The PDK used here is ASAP7 with modified .lib files: the timing, capacitance and power values were changed, while the .lef, .gds and wire RC files are unchanged. All results below are for the modified .lib, and differ from what the original PDK gives.

==> src/rtl/game_object_pkg.sv <==
// ---------------------------------------------------------------------------
// game_object_pkg
//
// Shared definitions for the collider object pool: pool geometry, the
// requester source encoding carried on spawn_src, and the state encoding of
// the spawn arbiter FSM.
// ---------------------------------------------------------------------------
package game_object_pkg;

  // Collider object slot pool geometry.
  localparam int SLOT_AMOUNT = 30;
  localparam int SLOT_W      = 5;
  localparam int IDX_W       = 10;

  // Requester identity as reported on spawn_src.
  localparam logic SRC_ATTACK   = 1'b0;
  localparam logic SRC_PLATFORM = 1'b1;

  // Spawn arbiter FSM.
  //   IDLE  : arbitrate and allocate a slot
  //   ISSUE : spawn command presented to the collider runtime
  //   ACK   : one-cycle acknowledge back to the served requester
  typedef enum logic [1:0] {
    IDLE  = 2'd0,
    ISSUE = 2'd1,
    ACK   = 2'd2
  } spawn_state_e;

endpackage

==> src/rtl/slot_free_finder.sv <==
// ---------------------------------------------------------------------------
// slot_free_finder
//
// Purely combinational lowest-zero priority encoder over an occupancy bitmap.
// Also reused by the multi-object trigger runtime.
//
// Ports:
//   busy      in   N      occupancy bitmap, 1 = slot taken
//   slot      out  W      index of the lowest free slot (0 when none free)
//   found     out  1      at least one slot is free
//   free_cnt  out  W+1    number of free slots
// ---------------------------------------------------------------------------
module slot_free_finder #(
  parameter int N = 30,
  parameter int W = 5
) (
  input  logic [N-1:0] busy,
  output logic [W-1:0] slot,
  output logic         found,
  output logic [W:0]   free_cnt
);

  localparam logic [W:0] CNT_ONE = {{W{1'b0}}, 1'b1};

  // Lowest free slot: scan from the top so the last hit is the lowest index.
  always_comb begin
    slot  = '0;
    found = 1'b0;
    for (int i = N - 1; i >= 0; i--) begin
      if (!busy[i]) begin
        slot  = W'(i);
        found = 1'b1;
      end
    end
  end

  // Free slot count.
  always_comb begin
    free_cnt = '0;
    for (int i = 0; i < N; i++) begin
      if (!busy[i]) begin
        free_cnt = free_cnt + CNT_ONE;
      end
    end
  end

endmodule

==> src/rtl/object_spawn_arbiter.sv <==
// ---------------------------------------------------------------------------
// object_spawn_arbiter
//
// Shares the collider object slot pool between the attack-object reader and
// the platform-object reader. A requester is chosen round-robin, the lowest
// free slot is reserved, and a single spawn command is issued to the collider
// runtime over a valid/ready handshake. The served requester then receives a
// one-cycle ack. Slots are freed by destroy pulses on release_vec.
//
// Ports:
//   clk          in   1            system clock
//   clk_reset    in   1            asynchronous reset, active low
//   clear        in   1            synchronous stage reset: free all slots,
//                                  abort any spawn in flight
//   atk_req      in   1            attack requester, held until atk_ack
//   atk_idx      in   IDX_W        attack ROM index
//   atk_ack      out  1            attack request served (1-cycle pulse)
//   plt_req      in   1            platform requester, held until plt_ack
//   plt_idx      in   IDX_W        platform ROM index
//   plt_ack      out  1            platform request served (1-cycle pulse)
//   spawn_valid  out  1            spawn command valid
//   spawn_ready  in   1            collider runtime accepts the command
//   spawn_slot   out  SLOT_W       allocated slot
//   spawn_src    out  1            0 = attack, 1 = platform
//   spawn_idx    out  IDX_W        ROM index of the granted request
//   release_vec  in   SLOT_AMOUNT  per-slot destroy pulses
//   busy_vec     out  SLOT_AMOUNT  occupancy bitmap (reserved or occupied)
//   full         out  1            every slot busy
//   free_cnt     out  SLOT_W+1     number of free slots
// ---------------------------------------------------------------------------
module object_spawn_arbiter #(
  parameter int SLOT_AMOUNT = game_object_pkg::SLOT_AMOUNT,
  parameter int SLOT_W      = game_object_pkg::SLOT_W,
  parameter int IDX_W       = game_object_pkg::IDX_W
) (
  input  logic                   clk,
  input  logic                   clk_reset,
  input  logic                   clear,
  input  logic                   atk_req,
  input  logic [IDX_W-1:0]       atk_idx,
  output logic                   atk_ack,
  input  logic                   plt_req,
  input  logic [IDX_W-1:0]       plt_idx,
  output logic                   plt_ack,
  output logic                   spawn_valid,
  input  logic                   spawn_ready,
  output logic [SLOT_W-1:0]      spawn_slot,
  output logic                   spawn_src,
  output logic [IDX_W-1:0]       spawn_idx,
  input  logic [SLOT_AMOUNT-1:0] release_vec,
  output logic [SLOT_AMOUNT-1:0] busy_vec,
  output logic                   full,
  output logic [SLOT_W:0]        free_cnt
);

  import game_object_pkg::*;

  // FSM and arbitration state.
  spawn_state_e            state_q, state_d;
  logic                    last_grant_q, last_grant_d;

  // Slot occupancy.
  logic [SLOT_AMOUNT-1:0]  busy_q, busy_d;

  // Latched spawn command, held stable through ISSUE and ACK.
  logic [SLOT_W-1:0]       slot_q, slot_d;
  logic                    src_q, src_d;
  logic [IDX_W-1:0]        idx_q, idx_d;

  // Free slot search on the registered bitmap. Because the search looks at
  // busy_q rather than busy_d, a release landing in the grant cycle is only
  // visible to the next arbitration.
  logic [SLOT_W-1:0]       free_slot;
  logic                    free_found;
  logic [SLOT_W:0]         free_count;

  slot_free_finder #(
    .N (SLOT_AMOUNT),
    .W (SLOT_W)
  ) u_slot_free_finder (
    .busy     (busy_q),
    .slot     (free_slot),
    .found    (free_found),
    .free_cnt (free_count)
  );

  // Round-robin choice: on a tie, serve the side that did not win last time.
  logic                    grant_src;
  logic                    grant;
  logic [SLOT_AMOUNT-1:0]  alloc_onehot;

  always_comb begin
    grant_src = SRC_ATTACK;
    if (atk_req && plt_req) begin
      grant_src = ~last_grant_q;
    end else if (plt_req) begin
      grant_src = SRC_PLATFORM;
    end
  end

  // Next-state, allocation and busy bitmap update.
  always_comb begin
    state_d      = state_q;
    last_grant_d = last_grant_q;
    slot_d       = slot_q;
    src_d        = src_q;
    idx_d        = idx_q;
    grant        = 1'b0;

    case (state_q)
      IDLE: begin
        // free_found is the registered !full, so a full pool simply stalls.
        if ((atk_req || plt_req) && free_found) begin
          grant        = 1'b1;
          slot_d       = free_slot;
          src_d        = grant_src;
          idx_d        = (grant_src == SRC_PLATFORM) ? plt_idx : atk_idx;
          last_grant_d = grant_src;
          state_d      = ISSUE;
        end
      end
      ISSUE: begin
        if (spawn_ready) begin
          state_d = ACK;
        end
      end
      ACK: begin
        state_d = IDLE;
      end
      default: begin
        state_d = IDLE;
      end
    endcase

    alloc_onehot = '0;
    for (int i = 0; i < SLOT_AMOUNT; i++) begin
      alloc_onehot[i] = grant && (free_slot == SLOT_W'(i));
    end

    // Releasing an already-free slot is a no-op by construction.
    busy_d = (busy_q & ~release_vec) | alloc_onehot;

    // Stage reset wins over everything but the async reset. The round-robin
    // pointer survives so fairness carries across stages, and an aborted
    // grant does not count as a win.
    if (clear) begin
      state_d      = IDLE;
      busy_d       = '0;
      last_grant_d = last_grant_q;
      slot_d       = slot_q;
      src_d        = src_q;
      idx_d        = idx_q;
    end
  end

  // State registers.
  always_ff @(posedge clk or negedge clk_reset) begin
    if (!clk_reset) begin
      state_q      <= IDLE;
      last_grant_q <= SRC_PLATFORM;
      busy_q       <= '0;
      slot_q       <= '0;
      src_q        <= SRC_ATTACK;
      idx_q        <= '0;
    end else begin
      state_q      <= state_d;
      last_grant_q <= last_grant_d;
      busy_q       <= busy_d;
      slot_q       <= slot_d;
      src_q        <= src_d;
      idx_q        <= idx_d;
    end
  end

  // Outputs decode directly from registered state.
  assign spawn_valid = (state_q == ISSUE);
  assign spawn_slot  = slot_q;
  assign spawn_src   = src_q;
  assign spawn_idx   = idx_q;
  assign atk_ack     = (state_q == ACK) && (src_q == SRC_ATTACK);
  assign plt_ack     = (state_q == ACK) && (src_q == SRC_PLATFORM);
  assign busy_vec    = busy_q;
  assign full        = &busy_q;
  assign free_cnt    = free_count;

endmodule

==> config.mk <==
export PLATFORM = asap7
export DESIGN_NAME = object_spawn_arbiter
export DESIGN_NICKNAME = d
export VERILOG_FILES = /design/src/rtl/game_object_pkg.sv /design/src/rtl/slot_free_finder.sv /design/src/rtl/object_spawn_arbiter.sv
export SDC_FILE = /design/constraint.sdc
export NUM_CORES = 1
export LEC_CHECK = 0
export BUFFER_PORTS_ARGS = -buffer_cell BUFx2_ASAP7_75t_R
export CAP_MARGIN = 25
export CORE_UTILIZATION = 36
export CORNER = WC
export DETAILED_ROUTE_END_ITERATION = 7
export PLACE_DENSITY_LB_ADDON = 0.05
export RECOVER_POWER = 50
export SYNTH_ARGS = -nofsm -noshare
export SYNTH_HDL_FRONTEND = slang
export SYNTH_SLANG_ARGS = --single-unit
export WC_NLDM_LIB_FILES = /design/modified/asap7sc7p5t_AO_RVT_SS_nldm_211120.lib /design/modified/asap7sc7p5t_INVBUF_RVT_SS_nldm_220122.lib /design/modified/asap7sc7p5t_OA_RVT_SS_nldm_211120.lib /design/modified/asap7sc7p5t_SIMPLE_RVT_SS_nldm_211120.lib /design/modified/asap7sc7p5t_SEQ_RVT_SS_nldm_220123.lib
==> constraint.sdc <==
# times in ps, capacitances in fF
create_clock -name clk -period 1810 [get_ports clk]
set_input_delay 90.5 -clock clk [delete_from_list [all_inputs] [get_ports clk]]
set_output_delay 90.5 -clock clk [all_outputs]
set_load 10 [all_outputs]
==> asap7_excerpts/config.mk <==
# From asap7/config.mk (excerpt)
# The design's config.mk overrides what is set with ?=.
export DONT_USE_CELLS          = *x1p*_ASAP7* *xp*_ASAP7*
export DONT_USE_CELLS          += SDF* ICG*
export IO_PLACER_H             ?= M4
export IO_PLACER_V             ?= M5
export MIN_ROUTING_LAYER       ?= M2
export MIN_CLK_ROUTING_LAYER   ?= M4
export MAX_ROUTING_LAYER       ?= M7
==> asap7_excerpts/tech.lef <==
# From asap7/lef/asap7_tech_1x_201209.lef (excerpt)
LAYER M2
  TYPE ROUTING ;
  DIRECTION HORIZONTAL ;
  WIDTH 0.018 ;
  PITCH 0.045 0.036 ;
END M2
LAYER M3
  TYPE ROUTING ;
  DIRECTION VERTICAL ;
  PITCH 0.036 ;
  WIDTH 0.018 ;
END M3
LAYER M4
  TYPE ROUTING ;
  DIRECTION HORIZONTAL ;
  PITCH 0.048 ;
  WIDTH 0.024 ;
END M4
LAYER M5
  TYPE ROUTING ;
  DIRECTION VERTICAL ;
  PITCH 0.048 ;
  WIDTH 0.024 ;
END M5
LAYER M6
  TYPE ROUTING ;
  DIRECTION HORIZONTAL ;
  PITCH 0.064 ;
  WIDTH 0.032 ;
END M6
LAYER M7
  TYPE ROUTING ;
  DIRECTION VERTICAL ;
  PITCH 0.064 ;
  WIDTH 0.032 ;
  TYPE ROUTING ;
  DIRECTION VERTICAL ;
END M7
# From asap7/lef/asap7sc7p5t_28_R_1x_220121a.lef (excerpt)
SITE asap7sc7p5t
  CLASS CORE ;
  SIZE 0.054 BY 0.270 ;
END asap7sc7p5t
==> asap7_excerpts/setRC.tcl <==
# From asap7/setRC.tcl (excerpt)
# Resistance in kohm and capacitance in fF, per um of wire. Final timing uses extracted values instead.
set_layer_rc -layer M2 -resistance 4.62311E-02 -capacitance 1.84542E-01
set_layer_rc -layer M3 -resistance 3.63251E-02 -capacitance 1.53955E-01
set_layer_rc -layer M4 -resistance 2.03083E-02 -capacitance 1.89434E-01
set_layer_rc -layer M5 -resistance 1.93005E-02 -capacitance 1.71593E-01
set_layer_rc -layer M6 -resistance 1.18619E-02 -capacitance 1.76146E-01
set_layer_rc -layer M7 -resistance 1.25311E-02 -capacitance 1.47030E-01
set_wire_rc -signal -resistance 3.23151E-02 -capacitance 1.73323E-01
set_wire_rc -clock -resistance 5.13971E-02 -capacitance 1.44549E-01
==> asap7_excerpts/modified/cells.lib <==
/* Modified .lib (not the original ASAP7 values) */
/* An excerpt, not the whole library; the values are the modified ones that the flow read. Cells:
   for some kinds of gate, the type with the most instances after synthesis (run 1). It also covers
   part of the worst setup path after layout (run 1). Some of that path's arcs have their delay
   table, with only the index points near the path's slews and loads. Of an arc's conditions, only
   those that set its delay on the path are kept. Further tables are examples, with their first few
   index points only. All files have the units and conditions of the first. Everything else is left
   out. */
/* /design/modified/asap7sc7p5t_AO_RVT_SS_nldm_211120.lib (modified) */
library (asap7sc7p5t_AO_RVT_SS_nldm_211120) {
  delay_model : table_lookup;
  capacitive_load_unit (1,ff);
  leakage_power_unit : "1pW";
  time_unit : "1ps";
  voltage_unit : "1V";
  nom_voltage : 0.63;
  lu_table_template (delay_template_7x7_x1) {
    variable_1 : input_net_transition;
    variable_2 : total_output_net_capacitance;
  }
  cell (AO21x1_ASAP7_75t_R) {
    area : 0.08748;
    leakage_power () {
      value : 2010.42;
    }
    pin (Y) {
      direction : output;
      function : "(A1 * A2) + (B)";
    }
    pin (A1) {
      direction : input;
      capacitance : 0.45791;
    }
    pin (A2) {
      direction : input;
      capacitance : 0.470144;
    }
    pin (B) {
      direction : input;
      capacitance : 0.470935;
    }
  }
  cell (AOI211x1_ASAP7_75t_R) {
    area : 0.17496;
    pin (Y) {
      direction : output;
      function : "(!A1 * !B * !C) + (!A2 * !B * !C)";
      timing () {
        related_pin : "A1";
        timing_sense : negative_unate;
        timing_type : combinational;
        cell_fall (delay_template_7x7_x1) {
          index_1 ("5, 10, 20");
          index_2 ("0.72, 1.44");
          values ( \
            "20.2518, 26.823", \
            "21.5503, 28.1215", \
            "24.1562, 30.7128" \
          );
        }
      }
    }
    pin (A1) {
      direction : input;
      capacitance : 0.677051;
    }
    pin (A2) {
      direction : input;
      capacitance : 0.750147;
    }
    pin (B) {
      direction : input;
      capacitance : 0.729903;
    }
    pin (C) {
      direction : input;
      capacitance : 0.804924;
    }
  }
}
/* /design/modified/asap7sc7p5t_INVBUF_RVT_SS_nldm_220122.lib (modified) */
library (asap7sc7p5t_INVBUF_RVT_SS_nldm_211120) {
  lu_table_template (delay_template_7x7_x1) {
    variable_1 : input_net_transition;
    variable_2 : total_output_net_capacitance;
  }
  power_lut_template (power_template_7x7_x1) {
    variable_1 : input_transition_time;
    variable_2 : total_output_net_capacitance;
  }
  cell (BUFx2_ASAP7_75t_R) {
    area : 0.0729;
    leakage_power () {
      value : 1225.84;
    }
    pin (Y) {
      direction : output;
      function : "A";
    }
    pin (A) {
      direction : input;
      capacitance : 0.633125;
    }
  }
  cell (BUFx3_ASAP7_75t_R) {
    area : 0.08748;
    pin (Y) {
      direction : output;
      function : "A";
      timing () {
        related_pin : "A";
        timing_sense : positive_unate;
        timing_type : combinational;
        cell_fall (delay_template_7x7_x1) {
          index_1 ("20, 40");
          index_2 ("2.88, 5.76, 11.52");
          values ( \
            "19.4163, 22.6956, 28.496", \
            "23.4339, 26.7256, 32.5237" \
          );
        }
      }
    }
    pin (A) {
      direction : input;
      capacitance : 0.734634;
    }
  }
  cell (INVx1_ASAP7_75t_R) {
    area : 0.04374;
    leakage_power () {
      value : 579.87;
    }
    pin (Y) {
      direction : output;
      function : "!A";
      timing () {
        related_pin : "A";
        timing_sense : negative_unate;
        timing_type : combinational;
        cell_rise (delay_template_7x7_x1) {
          index_1 ("40, 80, 160, 320");
          index_2 ("0.72, 1.44, 2.88, 5.76, 11.52");
          values ( \
            "13.5124, 17.9736, 24.7269, 37.0824, 61.6516", \
            "17.909, 24.121, 33.4491, 47.2608, 71.9064", \
            "23.4568, 32.0669, 45.1008, 64.4679, 92.3561", \
            "30.4993, 42.3463, 60.0366, 87.3144, 126.214" \
          );
        }
      }
      internal_power () {
        related_pin : "A";
        rise_power (power_template_7x7_x1) {
          index_1 ("5, 10, 20");
          index_2 ("0.72, 1.44, 2.88");
          values ( \
            "0.0604034, 0.0613359, 0.0619987", \
            "0.0586767, 0.0600058, 0.0607872", \
            "0.0566982, 0.0576171, 0.0585963" \
          );
        }
      }
    }
    pin (A) {
      direction : input;
      capacitance : 0.54404;
    }
  }
}
/* /design/modified/asap7sc7p5t_OA_RVT_SS_nldm_211120.lib (modified) */
library (asap7sc7p5t_OA_RVT_SS_nldm_211120) {
  lu_table_template (delay_template_7x7_x1) {
    variable_1 : input_net_transition;
    variable_2 : total_output_net_capacitance;
  }
  cell (OA211x2_ASAP7_75t_R) {
    area : 0.11664;
    leakage_power () {
      value : 2828.35;
    }
    pin (Y) {
      direction : output;
      function : "(A1 * B * C) + (A2 * B * C)";
      timing () {
        related_pin : "A1";
        timing_sense : positive_unate;
        timing_type : combinational;
        cell_rise (delay_template_7x7_x1) {
          index_1 ("5, 10, 20");
          index_2 ("1.44, 2.88");
          values ( \
            "35.5639, 41.6969", \
            "36.8681, 42.9861", \
            "39.6517, 45.7876" \
          );
        }
      }
    }
    pin (A1) {
      direction : input;
      capacitance : 0.470619;
    }
    pin (A2) {
      direction : input;
      capacitance : 0.500659;
    }
    pin (B) {
      direction : input;
      capacitance : 0.37954;
    }
    pin (C) {
      direction : input;
      capacitance : 0.390162;
    }
  }
}
/* /design/modified/asap7sc7p5t_SIMPLE_RVT_SS_nldm_211120.lib (modified) */
library (asap7sc7p5t_SIMPLE_RVT_SS_nldm_211120) {
  lu_table_template (delay_template_7x7_x1) {
    variable_1 : input_net_transition;
    variable_2 : total_output_net_capacitance;
  }
  power_lut_template (power_template_7x7_x1) {
    variable_1 : input_transition_time;
    variable_2 : total_output_net_capacitance;
  }
  cell (AND2x2_ASAP7_75t_R) {
    area : 0.08748;
    leakage_power () {
      value : 3003.75;
    }
    pin (Y) {
      direction : output;
      function : "(A * B)";
      timing () {
        related_pin : "A";
        timing_sense : positive_unate;
        timing_type : combinational;
        cell_rise (delay_template_7x7_x1) {
          index_1 ("5, 10");
          index_2 ("1.44, 2.88");
          values ( \
            "26.3484, 31.6315", \
            "27.6761, 32.9567" \
          );
        }
      }
    }
    pin (A) {
      direction : input;
      capacitance : 0.554895;
    }
    pin (B) {
      direction : input;
      capacitance : 0.608081;
    }
  }
  cell (FAx1_ASAP7_75t_R) {
    area : 0.20412;
    leakage_power () {
      value : 2931.55;
    }
    pin (CON) {
      direction : output;
      function : "(!A * !B) + (!A * !CI) + (!B * !CI)";
    }
    pin (SN) {
      direction : output;
      function : "(A * B * !CI) + (A * !B * CI) + (!A * B * CI) + (!A * !B * !CI)";
      timing () {
        related_pin : "B";
        timing_sense : non_unate;
        timing_type : combinational;
        cell_rise (delay_template_7x7_x1) {
          index_1 ("10, 20");
          index_2 ("0.72, 1.44");
          values ( \
            "34.7366, 48.5831", \
            "36.8309, 50.6686" \
          );
        }
      }
    }
    pin (A) {
      direction : input;
      capacitance : 1.46284;
    }
    pin (B) {
      direction : input;
      capacitance : 1.6006;
    }
    pin (CI) {
      direction : input;
      capacitance : 1.21461;
    }
  }
  cell (NAND2x1_ASAP7_75t_R) {
    area : 0.08748;
    leakage_power () {
      value : 1060.7;
    }
    pin (Y) {
      direction : output;
      function : "(!A) + (!B)";
      timing () {
        related_pin : "A";
        timing_sense : negative_unate;
        timing_type : combinational;
        cell_rise (delay_template_7x7_x1) {
          index_1 ("10, 20, 40");
          index_2 ("0.72, 1.44");
          values ( \
            "13.236, 17.05", \
            "16.0545, 19.8454", \
            "21.3674, 25.7089" \
          );
        }
      }
    }
    pin (A) {
      direction : input;
      capacitance : 1.07288;
    }
    pin (B) {
      direction : input;
      capacitance : 1.07236;
    }
  }
  cell (NOR2x1_ASAP7_75t_R) {
    area : 0.08748;
    leakage_power () {
      value : 1109.07;
    }
    pin (Y) {
      direction : output;
      function : "(!A * !B)";
      timing () {
        related_pin : "A";
        timing_sense : negative_unate;
        timing_type : combinational;
        cell_rise (delay_template_7x7_x1) {
          index_1 ("5, 10");
          index_2 ("0.72, 1.44, 2.88");
          values ( \
            "11.5741, 15.4337, 23.0686", \
            "12.9287, 16.817, 24.4833" \
          );
        }
      }
    }
    pin (A) {
      direction : input;
      capacitance : 1.06243;
    }
    pin (B) {
      direction : input;
      capacitance : 1.07989;
    }
  }
  cell (OR3x1_ASAP7_75t_R) {
    area : 0.08748;
    leakage_power () {
      value : 925.34;
    }
    pin (Y) {
      direction : output;
      function : "(A) + (B) + (C)";
      timing () {
        related_pin : "A";
        timing_sense : positive_unate;
        timing_type : combinational;
        cell_rise (delay_template_7x7_x1) {
          index_1 ("5, 10");
          index_2 ("0.72, 1.44, 2.88");
          values ( \
            "10.973, 13.7528, 19.0796", \
            "11.9677, 14.7612, 20.1131" \
          );
        }
      }
    }
    pin (A) {
      direction : input;
      capacitance : 0.598605;
    }
    pin (B) {
      direction : input;
      capacitance : 0.556884;
    }
    pin (C) {
      direction : input;
      capacitance : 0.557452;
    }
  }
  cell (TIEHIx1_ASAP7_75t_R) {
    area : 0.04374;
    leakage_power () {
      value : 1.07209;
    }
    pin (H) {
      direction : output;
      function : "1";
    }
  }
  cell (XNOR2x2_ASAP7_75t_R) {
    area : 0.16038;
    leakage_power () {
      value : 3706.35;
    }
    pin (Y) {
      direction : output;
      function : "(A * B) + (!A * !B)";
      timing () {
        related_pin : "A";
        timing_sense : negative_unate;
        timing_type : combinational;
        when : "!B";
        cell_fall (delay_template_7x7_x1) {
          index_1 ("20, 40");
          index_2 ("1.44, 2.88, 5.76");
          values ( \
            "34.1364, 37.5345, 43.0172", \
            "37.8956, 41.2854, 46.7739" \
          );
        }
      }
      internal_power () {
        related_pin : "B";
        when : "!A";
        rise_power (power_template_7x7_x1) {
          index_1 ("5, 10");
          index_2 ("1.44, 2.88, 5.76");
          values ( \
            "0.231521, 0.234824, 0.238021", \
            "0.229402, 0.232636, 0.235846" \
          );
        }
      }
    }
    pin (A) {
      direction : input;
      capacitance : 0.784906;
    }
    pin (B) {
      direction : input;
      capacitance : 0.747148;
    }
  }
}
/* /design/modified/asap7sc7p5t_SEQ_RVT_SS_nldm_220123.lib (modified) */
library (asap7sc7p5t_SEQ_RVT_SS_nldm_220123) {
  lu_table_template (delay_template_7x7) {
    variable_1 : input_net_transition;
    variable_2 : total_output_net_capacitance;
  }
  power_lut_template (passive_power_template_7x1) {
    variable_1 : input_transition_time;
  }
  cell (DFFASRHQNx1_ASAP7_75t_R) {
    area : 0.37908;
    leakage_power () {
      value : 2682.94;
    }
    pin (QN) {
      direction : output;
      function : "IQN";
      timing () {
        related_pin : "CLK";
        timing_sense : non_unate;
        timing_type : rising_edge;
        cell_fall (delay_template_7x7) {
          index_1 ("20, 40");
          index_2 ("0.72, 1.44");
          values ( \
            "80.7263, 89.5159", \
            "87.2172, 96.006" \
          );
        }
      }
    }
    pin (CLK) {
      direction : input;
      capacitance : 0.581536;
      internal_power () {
        when : "(!D * !RESETN * !SETN * !QN)";
        rise_power (passive_power_template_7x1) {
          index_1 ("5, 10, 20");
          values ( \
            "0.180428, 0.179092, 0.176975" \
          );
        }
      }
    }
    pin (D) {
      direction : input;
      capacitance : 0.707267;
    }
    pin (RESETN) {
      direction : input;
      capacitance : 0.943394;
    }
    pin (SETN) {
      direction : input;
      capacitance : 1.37539;
    }
    ff (IQN,IQNN) {
      clear : "!SETN";
      clocked_on : "CLK";
      next_state : "!D";
      preset : "!RESETN";
    }
  }
}
The following results are with the modified .lib, not the original.
## Yosys cells after proc, flatten, opt, wreduce, memory -nomap -nowiden

Index checks and enable logic that the tools add are counted.
Widths: inputs -> output; s select.

| word-level totals | value |
|---|---|
| bits in registers | 49 |
| input bits | 56 |
| output and inout port bits | 56 |
| logic and storage cells | 214 |

| operators by class | value |
|---|---|
| $add $sub $neg | 29 |
| eq/ne operators | 33 |
| muxes and demuxes | 100 |
| bitwise gates (word level) | 6 |
| reductions and logical operators | 40 |

Operator list:

| operator | count |
|---|---|
| $mux 6 | 29 |
| $add 6x1->6 const B | 28 |
| $mux 5 | 30 |
| $eq 5x5->1 const B | 14 |
| $eq 5x4->1 const B | 8 |
| $mux 1 | 35 |
| $logic_and 1x1->1 | 34 |
| $and 30x30->30 | 1 |
| $mux 30 | 1 |
| $not 30->30 | 1 |
| $or 30x30->30 | 1 |
| $reduce_and 30->1 | 1 |
| $eq 5x3->1 const B | 4 |
| $eq 5x2->1 const B | 2 |
| $mux 10 | 1 |
| $mux 2 | 3 |
| $eq 5x1->1 const B | 1 |
| $logic_not 5->1 | 1 |
| $pmux 2 s2 | 1 |
| $ne 3x2->1 const B | 1 |
| $ne 3x3->1 const B | 1 |
| $not 1->1 | 3 |
| $reduce_and 3->1 | 1 |
| $add 1x1->2 const B | 1 |
| 5 further kinds | 5 |

## Depth between registers and ports, before layout

Gate-level depths: netlist (run 1).

| depth | value |
|---|---|
| depth in word-level cells | 59 |
| mapped depth | 34 |
| gate-level depth less buffers | 32 |

## Hierarchy

A second synthesis (run 1) with hierarchy kept.

| unflattened totals | value |
|---|---|
| cell total of the unflattened synthesis | 589 |
| area, all modules | 70.101 sq um |

By module, submodules not included:

| module | instances | cells an instance | area each (sq um) | sequential area each (sq um) |
|---|---|---|---|---|
| object_spawn_arbiter | 1 | 290 | 37.573 | 18.575 |
| slot_free_finder | 1 | 299 | 32.528 | 0.000 |

## Least setup slack after synthesis (run 1)

OpenSTA, ideal clock, no wires.

| timing | value |
|---|---|
| path kind | flip-flop to output port |
| start point | register busy_q[0], in the netlist busy_vec[0] |
| end point | output port free_cnt[4] |
| data arrival time | 1584.4 ps |
| data required time | 1719.5 ps |
| setup slack | 135.1 ps |
| cell stages (with the launch flop) | 34 |
| path buffers | 1 |
| cells stage by stage | DFFASRHQNx1 XNOR2x2 XNOR2x2 FAx1 FAx1 INVx1 FAx1 INVx1 FAx1 INVx1 FAx1 INVx1 FAx1 INVx1 FAx1 XOR2x2 XNOR2x2 INVx1 FAx1 AND2x2 AND4x1 OA211x2 OR4x1 NOR2x1 NAND2x1 NAND2x1 XNOR2x2 XNOR2x2 FAx1 FAx1 AOI211x1 AO21x1 AO221x1 BUFx2 |

| on the way | value |
|---|---|
| word-level cells in the longest chain between the ends | 59 |

Ends and longest elaborated chain:

| what | RTL line | text |
|---|---|---|
| start: declaration | object_spawn_arbiter.sv:63 | `logic [SLOT_AMOUNT-1:0] busy_q, busy_d;` |
| start signal: assignment | object_spawn_arbiter.sv:168 | `busy_q <= busy_d;` |
| $mux 1 (*) | slot_free_finder.sv:41 | `if (!busy[i]) begin` |
| $add 1x1->2 | slot_free_finder.sv:42 | `free_cnt = free_cnt + CNT_ONE;` |
| $mux 6 (*) | slot_free_finder.sv:41 |  |
| $add 6x1->6 | slot_free_finder.sv:42 |  |
| $mux 6 (*) | slot_free_finder.sv:41 |  |
| $add 6x1->6 | slot_free_finder.sv:42 |  |
| $mux 6 (*) | slot_free_finder.sv:41 |  |
| $add 6x1->6 | slot_free_finder.sv:42 |  |
| [... 43 more ...] | - |  |
| $add 6x1->6 | slot_free_finder.sv:42 |  |
| $mux 6 (*) | slot_free_finder.sv:41 |  |
| $add 6x1->6 | slot_free_finder.sv:42 |  |
| $mux 6 (*) | slot_free_finder.sv:41 |  |
| $add 6x1->6 | slot_free_finder.sv:42 |  |
| $mux 6 (*) | slot_free_finder.sv:41 |  |
| $add 6x1->6 | slot_free_finder.sv:42 |  |
| $mux 6 (*) | slot_free_finder.sv:41 |  |
| end: declaration | object_spawn_arbiter.sv:53 | `output logic [SLOT_W:0] free_cnt` |

Every way passes the cells marked *; elsewhere a longest branch is shown, timed or not.

## Worst setup path after layout (run 1)

Same ends and word-level chain as after synthesis.

## Use of the excerpt's cells after synthesis (run 1)

Instances and area:

| cell type | count | area (sq um) |
|---|---|---|
| INVx1 | 87 | 3.805 |
| DFFASRHQNx1 | 49 | 18.575 |
| OR3x1 | 40 | 3.499 |
| XNOR2x2 | 38 | 6.094 |
| AND2x2 | 30 | 2.624 |
| OA211x2 | 27 | 3.149 |
| NAND2x1 | 27 | 2.362 |
| AO21x1 | 22 | 1.925 |
| FAx1 | 18 | 3.674 |
| NOR2x1 | 16 | 1.400 |
| BUFx2 | 12 | 0.875 |
| AOI211x1 | 4 | 0.700 |
| TIEHIx1 | 1 | 0.044 |
| other types (29) | 151 | 17.846 |
| total | 522 | 66.572 |

## Cell delays on the worst setup path of the routed design (run 1)

Extracted parasitics: loads include the wires, and delays are computed at the effective capacitance, not at the whole load.

| launch | value |
|---|---|
| path kind | flip-flop to output port |
| clock arrival at the launching flip-flop | 51.6 ps |

Arc by arc:

| cell type | timing arc | edges | wire delay to the input (ps) | slew at the input (ps) | load capacitance (fF) | arc delay (ps) | output arrival (ps) |
|---|---|---|---|---|---|---|---|
| DFFASRHQNx1 | CLK -> QN | rise -> fall | 0.0 | 30.2 | 0.67 | 83.5 | 135.1 |
| BUFx2 | A -> Y | fall -> fall | 0.0 | 31.6 | 7.08 | 30.4 | 165.5 |
| XNOR2x2 | B -> Y | fall -> rise | 0.5 | 25.6 | 0.87 | 28.2 | 194.3 |
| XNOR2x2 | B -> Y | rise -> fall | 0.1 | 9.6 | 1.33 | 31.9 | 226.2 |
| FAx1 | CI -> SN | fall -> fall | 0.1 | 11.2 | 1.24 | 50.2 | 276.5 |
| FAx1 | CI -> SN | fall -> fall | 0.1 | 46.0 | 1.23 | 56.6 | 333.2 |
| INVx1 | A -> Y | fall -> rise | 0.1 | 44.7 | 1.28 | 17.6 | 350.8 |
| FAx1 | CI -> SN | rise -> fall | 0.1 | 20.6 | 2.66 | 80.7 | 431.7 |
| INVx1 | A -> Y | fall -> rise | 0.3 | 88.5 | 1.37 | 24.3 | 456.2 |
| FAx1 | CI -> SN | rise -> fall | 0.1 | 29.3 | 1.45 | 57.9 | 514.3 |
| INVx1 | A -> Y | fall -> rise | 0.1 | 51.0 | 3.40 | 29.3 | 543.7 |
| FAx1 | CI -> SN | rise -> fall | 0.3 | 40.3 | 2.11 | 73.5 | 617.5 |
| [... 16 more ...] | - | - | - | - | - | - | - |
| NAND2x1 | B -> Y | rise -> fall | 0.5 | 55.0 | 2.11 | 23.2 | 1290.0 |
| NAND2x1 | A -> Y | fall -> rise | 0.2 | 27.3 | 0.88 | 18.9 | 1309.0 |
| XNOR2x2 | A -> Y | rise -> fall | 0.1 | 20.3 | 2.29 | 36.1 | 1345.2 |
| XNOR2x2 | B -> Y | fall -> rise | 0.2 | 14.4 | 2.12 | 29.0 | 1374.3 |
| FAx1 | CI -> SN | rise -> fall | 0.1 | 15.3 | 0.85 | 42.7 | 1417.1 |
| BUFx3 | A -> Y | fall -> fall | 0.1 | 32.2 | 3.03 | 21.9 | 1439.1 |
| FAx1 | B -> SN | fall -> rise | 0.3 | 10.7 | 0.84 | 37.2 | 1476.6 |
| BUFx2 | A -> Y | rise -> rise | 0.1 | 41.7 | 2.55 | 23.7 | 1500.4 |
| AOI211x1 | A1 -> Y | rise -> fall | 0.3 | 14.7 | 0.55 | 21.2 | 1522.0 |
| AO21x1 | B -> Y | fall -> fall | 0.0 | 27.4 | 1.34 | 41.0 | 1563.1 |
| AO221x1 | B2 -> Y | fall -> fall | 0.1 | 21.6 | 0.66 | 46.0 | 1609.1 |
| BUFx2 | A -> Y | fall -> fall | 0.0 | 18.4 | 10.15 | 31.9 | 1641.1 |

| end of the path | value |
|---|---|
| data arrival time | 1641.9 ps |
| data required time | 1719.5 ps |
| setup slack | 77.6 ps |

The following results are with the modified .lib, not the original.
==> key figures, run 1 <==
Place
  • Hpwl dp: between 1000 and 1500 um
  • PortBufs: 110
  • Global placer's final weighted congestion: between 0.5 and 0.6
  • Dpl ws: 17.1 ps

Critical path
  • Critical path buffers and inverters: 10
  • WP data arrival: around 1600 ps
  • Reg2Reg Setup Slack: 1151 ps
  • Cell mode on critical path: FAx1
  • Startpoint Class: flop
  • Setup CP Type: flop to output port
  • CP Capture Type: output port
  • Reg2Reg Depth: 12
  • FF-to-FF End: busy_vec[5]
  • Largest fanout on the critical path: 9
  • CP top delay family: adder cells
  • CP max stage delay: 116 ps
  • Crit-path slowest cell: FAx1
  • Worst r2r src: busy_vec[27]
  • Crit path required time: around 1700 ps

Synthesis
  • Synthesized cell area: ~67 um^2
  • Yosys cell types: 42
  • Largest cells by area after synthesis: DFFASRHQNx1, XNOR2x2, INVx1, FAx1, OR3x1
  • Commonest cells post-synth: INVx1, DFFASRHQNx1, OR3x1
  • Count leader, synth: INVx1
  • Avg Inst Size Synth: ~0.13 um^2
  • Yosys top cell area share: between 20 and 30%
  • Asr flop ratio synth: 100%
  • YS warnings: 1
  • Post-synthesis sequential area ratio: about 28%
  • Syn Inst Count: 522
  • Main flop type after synthesis: DFFASRHQNx1
  • #FFs+latches synth: slightly below 50
  • Area leader, netlist: DFFASRHQNx1

Power and ir drop
  • Clock share of power: around 15%
  • Int Pwr: 36.5 uW
  • Seq pwr share: around a fifth
  • Maximum vdd drop: around 0.00085 V
  • Sw Share: 58.4%
  • Power Dens Cells: around 1100 nW/um^2
  • Leakage: 927 nW
  • Design Power: about 90 uW
  • Psw: 52.5 uW
  • Gate power share: 66.3%

STA
  • Final worst-path cycle share: between 90% and 100%
  • Slew at the pin closest to its max-slew limit: 264 ps
  • Slew Limit Fails: 0
  • Setup_tns: 0 ps
  • RSZ-0062 raised after global routing: false
  • Slew headroom: 17.7%
  • Setup violators final: 0
  • Max Clock Skew: about 4.7 ps
  • Final worst path period need: 1732 ps
  • Final hold vios: 0
  • Fmax: 577 MHz
  • Hold Slack: 40.0 ps
  • Final WS setup: 77.6 ps

Route
  • Vias per std cell: about 6.6
  • Total iterations of the first detailed-routing run: 4
  • Iter 0 DRT Violations: between 90 and 100
  • M4 WL: 119 um
  • Post-route ant nets: 0
  • M3 WL: between 700 and 800 um
  • Wirelength per Cell: 2.01 um
  • Post-Route WL: 1580 um
  • DRC: 0
  • Via count: 5164
  • Wl on M2: 611 um

Clocking
  • # resized after CTS: 0
  • CTS tree: done
  • Sink Count: approximately 50
  • Hold buffers post-CTS: 0
  • CTS Buffer Depth: 2
  • Clock Tree Root: BUFx4
  • H-tree depth: 2
  • Clock-pin slew on the worst setup and hold paths: 30 ps
  • Num CTS Buffers: 5
  • Clock Latency Late Sink: 52 ps

Cells and area
  • Reg area: 18.6 um^2
  • Area growth syn-to-layout: 20.0%
  • # fillers: between 1000 and 1500
  • Area of the multi-input gates: 42.5 um^2
  • Net total in the final layout: 757
  • Layout cell share with drive strength beyond 1: 39.3%
  • Core Util, Final: between 40% and 50%
  • Ant diodes: 0

Global routing
  • M4 usage: 2.22%
  • M3 GRT Util: 16.1%
  • First-pass GRT wire length: about 2500 um
  • Grt total ovfl: 0
  • GRT Resource Usage Total: around 7.9%
  • Grt M2 use: between 15 and 20%
  • Vias in the first global route: between 4000 and 5000
  • Grt peak-use layer: M2
  • Pin count of the biggest net entering global routing: 26

Floorplanning
  • DIE WIDTH: about 16 um
  • FP Rows: 50
  • Die height: about 16 um
  • Initial Utilization: 36.4%
  • IO Count: 112
  • Core area: between 150 and 200 um^2
  • Die area: 243 um^2

Run
  • Max cap viols: 0

Status
  • Outcome: finished clean

Worst hold path
  • Worst hold path type: primary input to async pin
==> worst max path at each step <==
stage | start | end | slack, ps | cells past startpoint
final | busy_vec[0] | free_cnt[4] | 78 | 36
after global routing | busy_vec[0] | free_cnt[4] | 0.03 | 37
after CTS | busy_vec[0] | free_cnt[4] | 12 | 34
after detailed placement | busy_vec[1] | free_cnt[4] | 17 | 32
after global placement | busy_vec[1] | free_cnt[4] | 42 | 33
after floorplan | busy_vec[0] | free_cnt[4] | 135 | 33
==> layout make-up <==
cell class | count | area share, %
multi-input combinational | 364 | 53.2
sequential | 49 | 23.3
timing repair buffer | 121 | 11.1
inverter | 92 | 5.11
tap | 100 | 3.65
tie | 50 | 2.74
clock buffer | 5 | 0.639
clock inverter | 3 | 0.329
==> worst reg2reg max path, stage by stage, from the launching register on <==
cell         delay [ps]
DFFASRHQNx1         133
NOR2x2               30
OA211x2              49
OA211x2              47
OA211x2              47
OA211x2              47
OR3x1                29
AOI211x1             24
OA211x2              65
NOR3x2               26
AOI22x1              81
OAI22x1              42
AND2x4               35
==> timing repair <==
action,4_1_cts,5_1_grt
setup buffers,3,5
pin swaps,1,4
endpoints found under the setup margin,2,3
==> per-stage QoR <==
step | instances | cell area (um^2)
after floorplan | 570 | 68.7
after global placement | 768 | 78.5
after detailed placement | 768 | 78.5
after CTS | 779 | 79.5
after global routing | 784 | 79.9
final | 784 | 79.9
==> sequential cells by signal (all words and copies together) (netlist names) <==
signal / count
busy_vec: 30
spawn_idx: 10
spawn_slot: 5
state_q: 2
last_grant_q: 1
spawn_src: 1
==> cell usage in the layout (no fill, tap or decap), types with 22 or more instances in the layout <==
master       Yosys  final
OA211x2         27     27
OR3x1           40     40
INVx1           87     90
NAND2x1         27     27
DFFASRHQNx1     49     49
BUFx2           12    118
XNOR2x2         38     38
OAI21x1         24     24
AND2x2          30     30
AO21x1          22     22
TIEHIx1          1     49
==> per-layer routing <==
metal	up-vias	share of wire [%]
M4	70	7.6
M1	1976	-
M2	2852	39
M6	0	0
M5	0	4.2
M7	-	0
M3	266	49
==> power by group through the flow <==
stage / registers [mW] / logic, mW / clock network [mW]
2_1_floorplan: 0.0174 / 0.0489 / 0
3_3_place_gp: 0.0175 / 0.0576 / 0
3_5_place_dp: 0.0175 / 0.0577 / 0
4_1_cts: 0.0171 / 0.0581 / 0.0137
5_1_grt: 0.0172 / 0.0626 / 0.0144
6_report: 0.0170 / 0.0596 / 0.0133
==> cells by family after synthesis <==
group,after synthesis,synth area share (%)
other cells,2,0.131
compound gates,120,21.2
fa+ha+maj,24,6.70
buf+inv,107,8.15
simple gates,171,24.0
flops,49,27.9
xor+xnor,49,11.8
Note: power is estimated with default switching activity, not from simulation.
==> run 2, diff against run 1 <==
--- a/config.mk
+++ b/config.mk
@@ -7,7 +7,7 @@
 export LEC_CHECK = 0
 export BUFFER_PORTS_ARGS = -buffer_cell BUFx2_ASAP7_75t_R
 export CAP_MARGIN = 25
-export CORE_UTILIZATION = 36
+export CORE_UTILIZATION = 25
 export CORNER = WC
 export DETAILED_ROUTE_END_ITERATION = 7
 export PLACE_DENSITY_LB_ADDON = 0.05
The following results are with the modified .lib, not the original.
==> key figures, run 2 (synthesis gave the netlist of run 1 again) <==
Status
  • Outcome: finished clean

Floorplanning
  • Initial Utilization: 25.3% (-11 points)
  • DIE WIDTH: 18.3 um (+17%)
  • Core area: 263 um^2 (+44%)
  • FP Rows: 60 (+20%)
  • IO Count: 112 (unchanged)
  • Die height: 18.3 um (+17%)
  • Die area: 336 um^2 (+38%)

Cells and area
  • Ant diodes: 0 (unchanged)
  • Most frequent cells in the layout: BUFx2, INVx1, DFFASRHQNx1, TIEHIx1, OR3x1
  • Net total in the final layout: 762 (+0.66%)
  • Layout cell share with drive strength beyond 1: 39.9% (+0.59 points)
  • Most common cell after layout, fill and taps aside: BUFx2
  • # fillers: 1370 (+35%)
  • Area growth syn-to-layout: 21.5%
  • Max reg flops: 30 (unchanged)
  • Reg area: 18.6 um^2 (unchanged)
  • Area of the multi-input gates: 42.5 um^2 (unchanged)

Clocking
  • Clock Latency Late Sink: 52 ps (about the same)
  • Sink Count: 49 (unchanged)
  • Hold buffers post-CTS: 0 (unchanged)
  • H-tree depth: 2 (unchanged)
  • CTS tree: done
  • # resized after CTS: 0 (unchanged)
  • CTS Buffer Depth: 2 (unchanged)
  • Clock Tree Root: BUFx4
  • Num CTS Buffers: 5 (unchanged)
  • Clock-pin slew on the worst setup and hold paths: 31 ps (about the same)

Critical path
  • Startpoint Class: flop
  • CP max stage delay: 96 ps (-20 ps)
  • Crit-path slowest cell: FAx1
  • Largest fanout on the critical path: 7 (-2)
  • Crit path required time: 1720 ps (about the same)
  • FF-to-FF End: busy_vec[13]
  • WP data arrival: 1584 ps (-58 ps)
  • Reg2Reg Setup Slack: 1143 ps (-8 ps)
  • Cell mode on critical path: FAx1
  • Reg2Reg Depth: 12 (unchanged)
  • Setup CP Type: flop to output port
  • CP Capture Type: output port
  • Worst r2r src: busy_vec[27]

STA
  • Final hold vios: 0 (unchanged)
  • Setup_tns: 0 ps (unchanged)
  • Slew Limit Fails: 0 (unchanged)
  • Slew at the pin closest to its max-slew limit: 262 ps (-1.33 ps)
  • RSZ-0062 raised after global routing: false
  • Fmax: 597 MHz (+3.5%)
  • Hold Slack: 38.6 ps (-1.32 ps)
  • Final worst path period need: 1674 ps (-58.4 ps)
  • Slew headroom: 18.1% (+0.41 points)
  • Setup violators final: 0 (unchanged)
  • Final WS setup: 136 ps (+58.4 ps)
  • Final worst-path cycle share: 92.5% (-3.2 points)
  • Max Clock Skew: 4.90 ps (+0.221 ps)

Global routing
  • Vias in the first global route: 4938 (-1.1%)
  • Pin count of the biggest net entering global routing: 28 (+7.7%)
  • Grt M2 use: 14.5% (-3.1 points)
  • First-pass GRT wire length: 2670 um (+7.5%)
  • Grt total ovfl: 0 (unchanged)
  • M4 usage: 2.06% (-0.17 points)
  • M3 GRT Util: 12.1% (-4.0 points)
  • GRT Resource Usage Total: 6.22% (-1.7 points)
  • Grt peak-use layer: M2

Route
  • Post-Route WL: 1750 um (+11%)
  • Post-route ant nets: 0 (unchanged)
  • M4 WL: 129 um (+8.4%)
  • Via count: 5182 (+0.35%)
  • Wl on M2: 720 um (+18%)
  • M3 WL: 837 um (+7.7%)
  • Vias per std cell: 6.41 (-2.8%)
  • Wirelength per Cell: 2.16 um (+7.7%)
  • Iter 0 DRT Violations: 97 (+6.6%)
  • Total iterations of the first detailed-routing run: 4 (unchanged)
  • DRC: 0 (unchanged)

Place
  • PortBufs: 110 (unchanged)
  • Global placer's final weighted congestion: 0.524 (-8.6%)
  • Hpwl dp: 1450 um (+11%)
  • Dpl ws: 19.8 ps (+2.71 ps)

Power and ir drop
  • Clock share of power: 15.0% (+0.2 points)
  • Sw Share: 58.4% (about the same)
  • Maximum vdd drop: 0.00198 V (+130%)
  • Int Pwr: 36.9 uW (+0.96%)
  • Psw: 53.1 uW (+1.1%)
  • Seq pwr share: 18.7% (-0.2 points)
  • Leakage: 933 nW (+0.68%)
  • Power Dens Cells: 1120 nW/um^2 (-0.25%)
  • Gate power share: 66.2% (about the same)

Worst hold path
  • Worst hold path type: primary input to async pin

Run
  • Max cap viols: 0 (unchanged)
-- run 2: worst max-delay path, delay by kind of cell, from the launching register on --
kind	cells	cell delay, ps
fa+ha+maj	10	641
compound gates	3	120
xor+xnor	6	192
buf+inv	13	297
simple gates	7	192
flops	1	83
-- run 2: cell type report --
cell class | instances | share of cell area, %
inverter | 92 | 5.06
timing repair buffer | 126 | 11.5
sequential | 49 | 23.0
clock buffer | 5 | 0.631
clock inverter | 3 | 0.342
multi-input combinational | 364 | 52.5
tie | 50 | 2.70
tap | 120 | 4.33
-- run 2: worst max path at each step --
stage                start     endpoint  slack, ps  cells past startpoint
2_1_floorplan  busy_vec[0]  free_cnt[4]        135                     33
3_3_place_gp   busy_vec[0]  free_cnt[4]         55                     34
3_5_place_dp   busy_vec[0]  free_cnt[4]         20                     34
4_1_cts        busy_vec[0]  free_cnt[4]          3                     32
5_1_grt        busy_vec[0]  free_cnt[4]         48                     35
6_report       busy_vec[0]  free_cnt[4]        136                     39
-- run 2: power by group through the flow --
stage	Sequential, mW	Clock, mW	Combinational, mW
finish	0.0170	0.0137	0.0602
global route	0.0172	0.0149	0.0632
CTS	0.0171	0.0143	0.0600
detailed placement	0.0174	0	0.0583
global placement	0.0174	0	0.0582
floorplan	0.0174	0	0.0489
-- run 2: metal layers --
layer	part of all wire, %	vias up
M2	41	2904
M7	0	-
M1	-	1985
M4	7.4	63
M5	3.5	0
M6	0	0
M3	48	230
-- run 2: metrics by stage --
step	cells	total power, mW	utilization, %	cell area (um^2)
final	809	0.0909	30.7	80.9
after floorplan	570	0.0663	-	68.7
after detailed placement	790	0.0757	30.1	79.3
after global routing	809	0.0953	30.7	80.9
after CTS	802	0.0914	30.5	80.4
after global placement	790	0.0756	30.1	79.3
-- run 2: timing repair --
action	in CTS	in global routing
setup buffers	4	7
pin swaps	2	4
endpoints found under the setup margin	2	3
==> run 3, diff against run 2 <==
--- a/config.mk
+++ b/config.mk
@@ -7,11 +7,12 @@
 export LEC_CHECK = 0
 export BUFFER_PORTS_ARGS = -buffer_cell BUFx2_ASAP7_75t_R
 export CAP_MARGIN = 25
-export CORE_UTILIZATION = 25
+export CORE_UTILIZATION = 40
 export CORNER = WC
 export DETAILED_ROUTE_END_ITERATION = 7
 export PLACE_DENSITY_LB_ADDON = 0.05
 export RECOVER_POWER = 50
+export REMOVE_ABC_BUFFERS = 1
 export SYNTH_ARGS = -nofsm -noshare
 export SYNTH_HDL_FRONTEND = slang
 export SYNTH_SLANG_ARGS = --single-unit
The following results are with the modified .lib, not the original.
==> key figures, run 3 (synthesis gave the netlist of run 1 again) <==
Place
  • Dpl ws: 2.35 ps (-17.4 ps)
  • PortBufs: 110 (unchanged)
  • Hpwl dp: 1250 um (-14%)
  • Placed cell count: 762 (-3.5%)
  • Global placer's final weighted congestion: 0.576 (+9.9%)
  • Placed Area: 78.4 um^2 (-1.1%)

Floorplanning
  • Core area: 163 um^2 (-38%)
  • Die area: 222 um^2 (-34%)
  • Die height: 14.9 um (-19%)
  • Initial Utilization: 40.8% (+16 points)
  • FP Rows: 47 (-22%)
  • IO Count: 112 (unchanged)
  • DIE WIDTH: 14.9 um (-19%)

STA
  • Slew at the pin closest to its max-slew limit: 271 ps (+8.66 ps)
  • Slew Limit Fails: 0 (unchanged)
  • Final worst-path cycle share: 95.2% (+2.8 points)
  • Final worst path period need: 1724 ps (+49.8 ps)
  • Final hold vios: 0 (unchanged)
  • Fmax: 580 MHz (-2.9%)
  • Setup violators final: 0 (unchanged)
  • Final WS setup: 86.2 ps (-49.8 ps)
  • Setup_tns: 0 ps (unchanged)
  • Max Clock Skew: 5.58 ps (+0.672 ps)
  • Slew headroom: 15.4% (-2.7 points)

Critical path
  • Reg2Reg Setup Slack: 1146 ps (+3 ps)
  • Crit path required time: 1720 ps (about the same)
  • WP data arrival: 1633 ps (+50 ps)
  • Setup CP Type: flop to output port
  • CP Capture Type: output port
  • Startpoint Class: flop
  • Cell mode on critical path: FAx1
  • Largest fanout on the critical path: 9 (+2)
  • Worst r2r src: busy_vec[27]
  • Crit-path slowest cell: FAx1
  • Reg2Reg Depth: 12 (unchanged)
  • CP max stage delay: 97 ps (about the same)
  • FF-to-FF End: busy_vec[5]

Clocking
  • Clock Tree Root: BUFx4
  • # resized after CTS: 0 (unchanged)
  • Num CTS Buffers: 5 (unchanged)
  • CTS Buffer Depth: 2 (unchanged)
  • H-tree depth: 2 (unchanged)
  • Clock-pin slew on the worst setup and hold paths: 30 ps (about the same)
  • Sink Count: 49 (unchanged)
  • Hold buffers post-CTS: 0 (unchanged)
  • CTS tree: done
  • Clock Latency Late Sink: 51 ps (about the same)

Route
  • DRC: 0 (unchanged)
  • Vias per std cell: 6.67 (+4.1%)
  • Post-route ant nets: 0 (unchanged)
  • Iter 0 DRT Violations: 151 (+56%)
  • Total iterations of the first detailed-routing run: 3 (-1)
  • Post-Route WL: 1530 um (-13%)
  • Via count: 5208 (+0.50%)
  • Wirelength per Cell: 1.96 um (-9.4%)

Power and ir drop
  • Leakage: 932 nW (-0.20%)
  • Maximum vdd drop: 0.000557 V (-72%)
  • Power Dens Cells: 1120 nW/um^2 (-0.26%)

Cells and area
  • Core Util, Final: 49.0% (+18 points)
  • Max reg flops: 30 (unchanged)
  • Most frequent cells in the layout: BUFx2, INVx1, DFFASRHQNx1, TIEHIx1, OR3x1
  • Reg area: 18.6 um^2 (unchanged)
  • Final Non-Filler Cells: 781 (-3.5%)
  • Net total in the final layout: 760 (-0.26%)
  • Final instance area: 80.0 um^2 (-1.2%)
  • Layout cell share with drive strength beyond 1: 39.6% (-0.32 points)
  • Area of the multi-input gates: 42.5 um^2 (unchanged)
  • Area growth syn-to-layout: 20.1%
  • Ant diodes: 0 (unchanged)
  • Most common cell after layout, fill and taps aside: BUFx2
  • # fillers: 938 (-32%)

Worst hold path
  • Worst hold path type: primary input to async pin

Global routing
  • Grt total ovfl: 0 (unchanged)
  • Vias in the first global route: 5005 (+1.4%)
  • First-pass GRT wire length: 2480 um (-7.1%)
  • Pin count of the biggest net entering global routing: 27 (-3.6%)
  • GRT Resource Usage Total: 8.46% (+2.2 points)

Run
  • Max cap viols: 0 (unchanged)

Status
  • Outcome: finished clean
-- run 3: changes by cell type in the layout (fill, tap and decap cells not counted) --
cell    before  now
INVx1       89   90
INVx5        2    1
BUFx4f       0    1
INVx2        2    1
BUFx3        6    4
-- run 3: how the worst max path moves through the flow --
stage / start / to / slack [ps]
2_1_floorplan: busy_vec[0] / free_cnt[4] / 115
3_3_place_gp: busy_vec[0] / free_cnt[4] / 41
3_5_place_dp: busy_vec[0] / free_cnt[4] / 2
4_1_cts: busy_vec[1] / free_cnt[4] / 14
5_1_grt: busy_vec[1] / free_cnt[4] / -3
6_report: busy_vec[1] / free_cnt[4] / 86
-- run 3: stage by stage --
step	hold slack [ps]	power, mW
2_1_floorplan	50.2	0.0658
3_3_place_gp	78.7	0.0749
3_5_place_dp	78.1	0.0751
4_1_cts	45.0	0.0895
5_1_grt	44.4	0.0935
6_report	46.1	0.0896
-- run 3: final cells by class --
class / instances / area share [%]
tap: 94 / 3.43
tie: 50 / 2.73
timing repair buffer: 124 / 11.4
clock inverter: 2 / 0.182
sequential: 49 / 23.2
inverter: 92 / 5.14
clock buffer: 6 / 0.784
multi-input combinational: 364 / 53.1
-- run 3: power breakdown --
group,switching [mW],leakage [nW],internal (mW)
combinational,0.0407,857,0.0178
clock,0.0101,8.33,0.00310
sequential,0.00129,65.9,0.0157
total,0.0520,932,0.0366
-- run 3: routing by layer --
metal,wire length (um),up-vias,global-route usage (%)
M1,-,1981,-
M2,583,2910,19.0
M3,748,249,17.0
M4,134,68,2.57
M5,65,0,2.61
M6,0,0,0
M7,0,-,0
-- run 3: repair_timing --
| action | CTS | global route |
|---|---|---|
| pin swaps | 2 | 4 |
| setup buffers | 4 | 7 |
| setup endpoints to repair | 3 | 3 |
-- run 3: critical path: cells and delay by family (launching register included) --
family / cells / cell delay, ps
adder cells (fa/ha/maj): 10 / 691
AND/OR/NAND/NOR: 6 / 204
buffers and inverters: 10 / 239
XOR/XNOR: 6 / 192
AO/OA/AOI/OAI: 4 / 166
flip-flops: 1 / 83
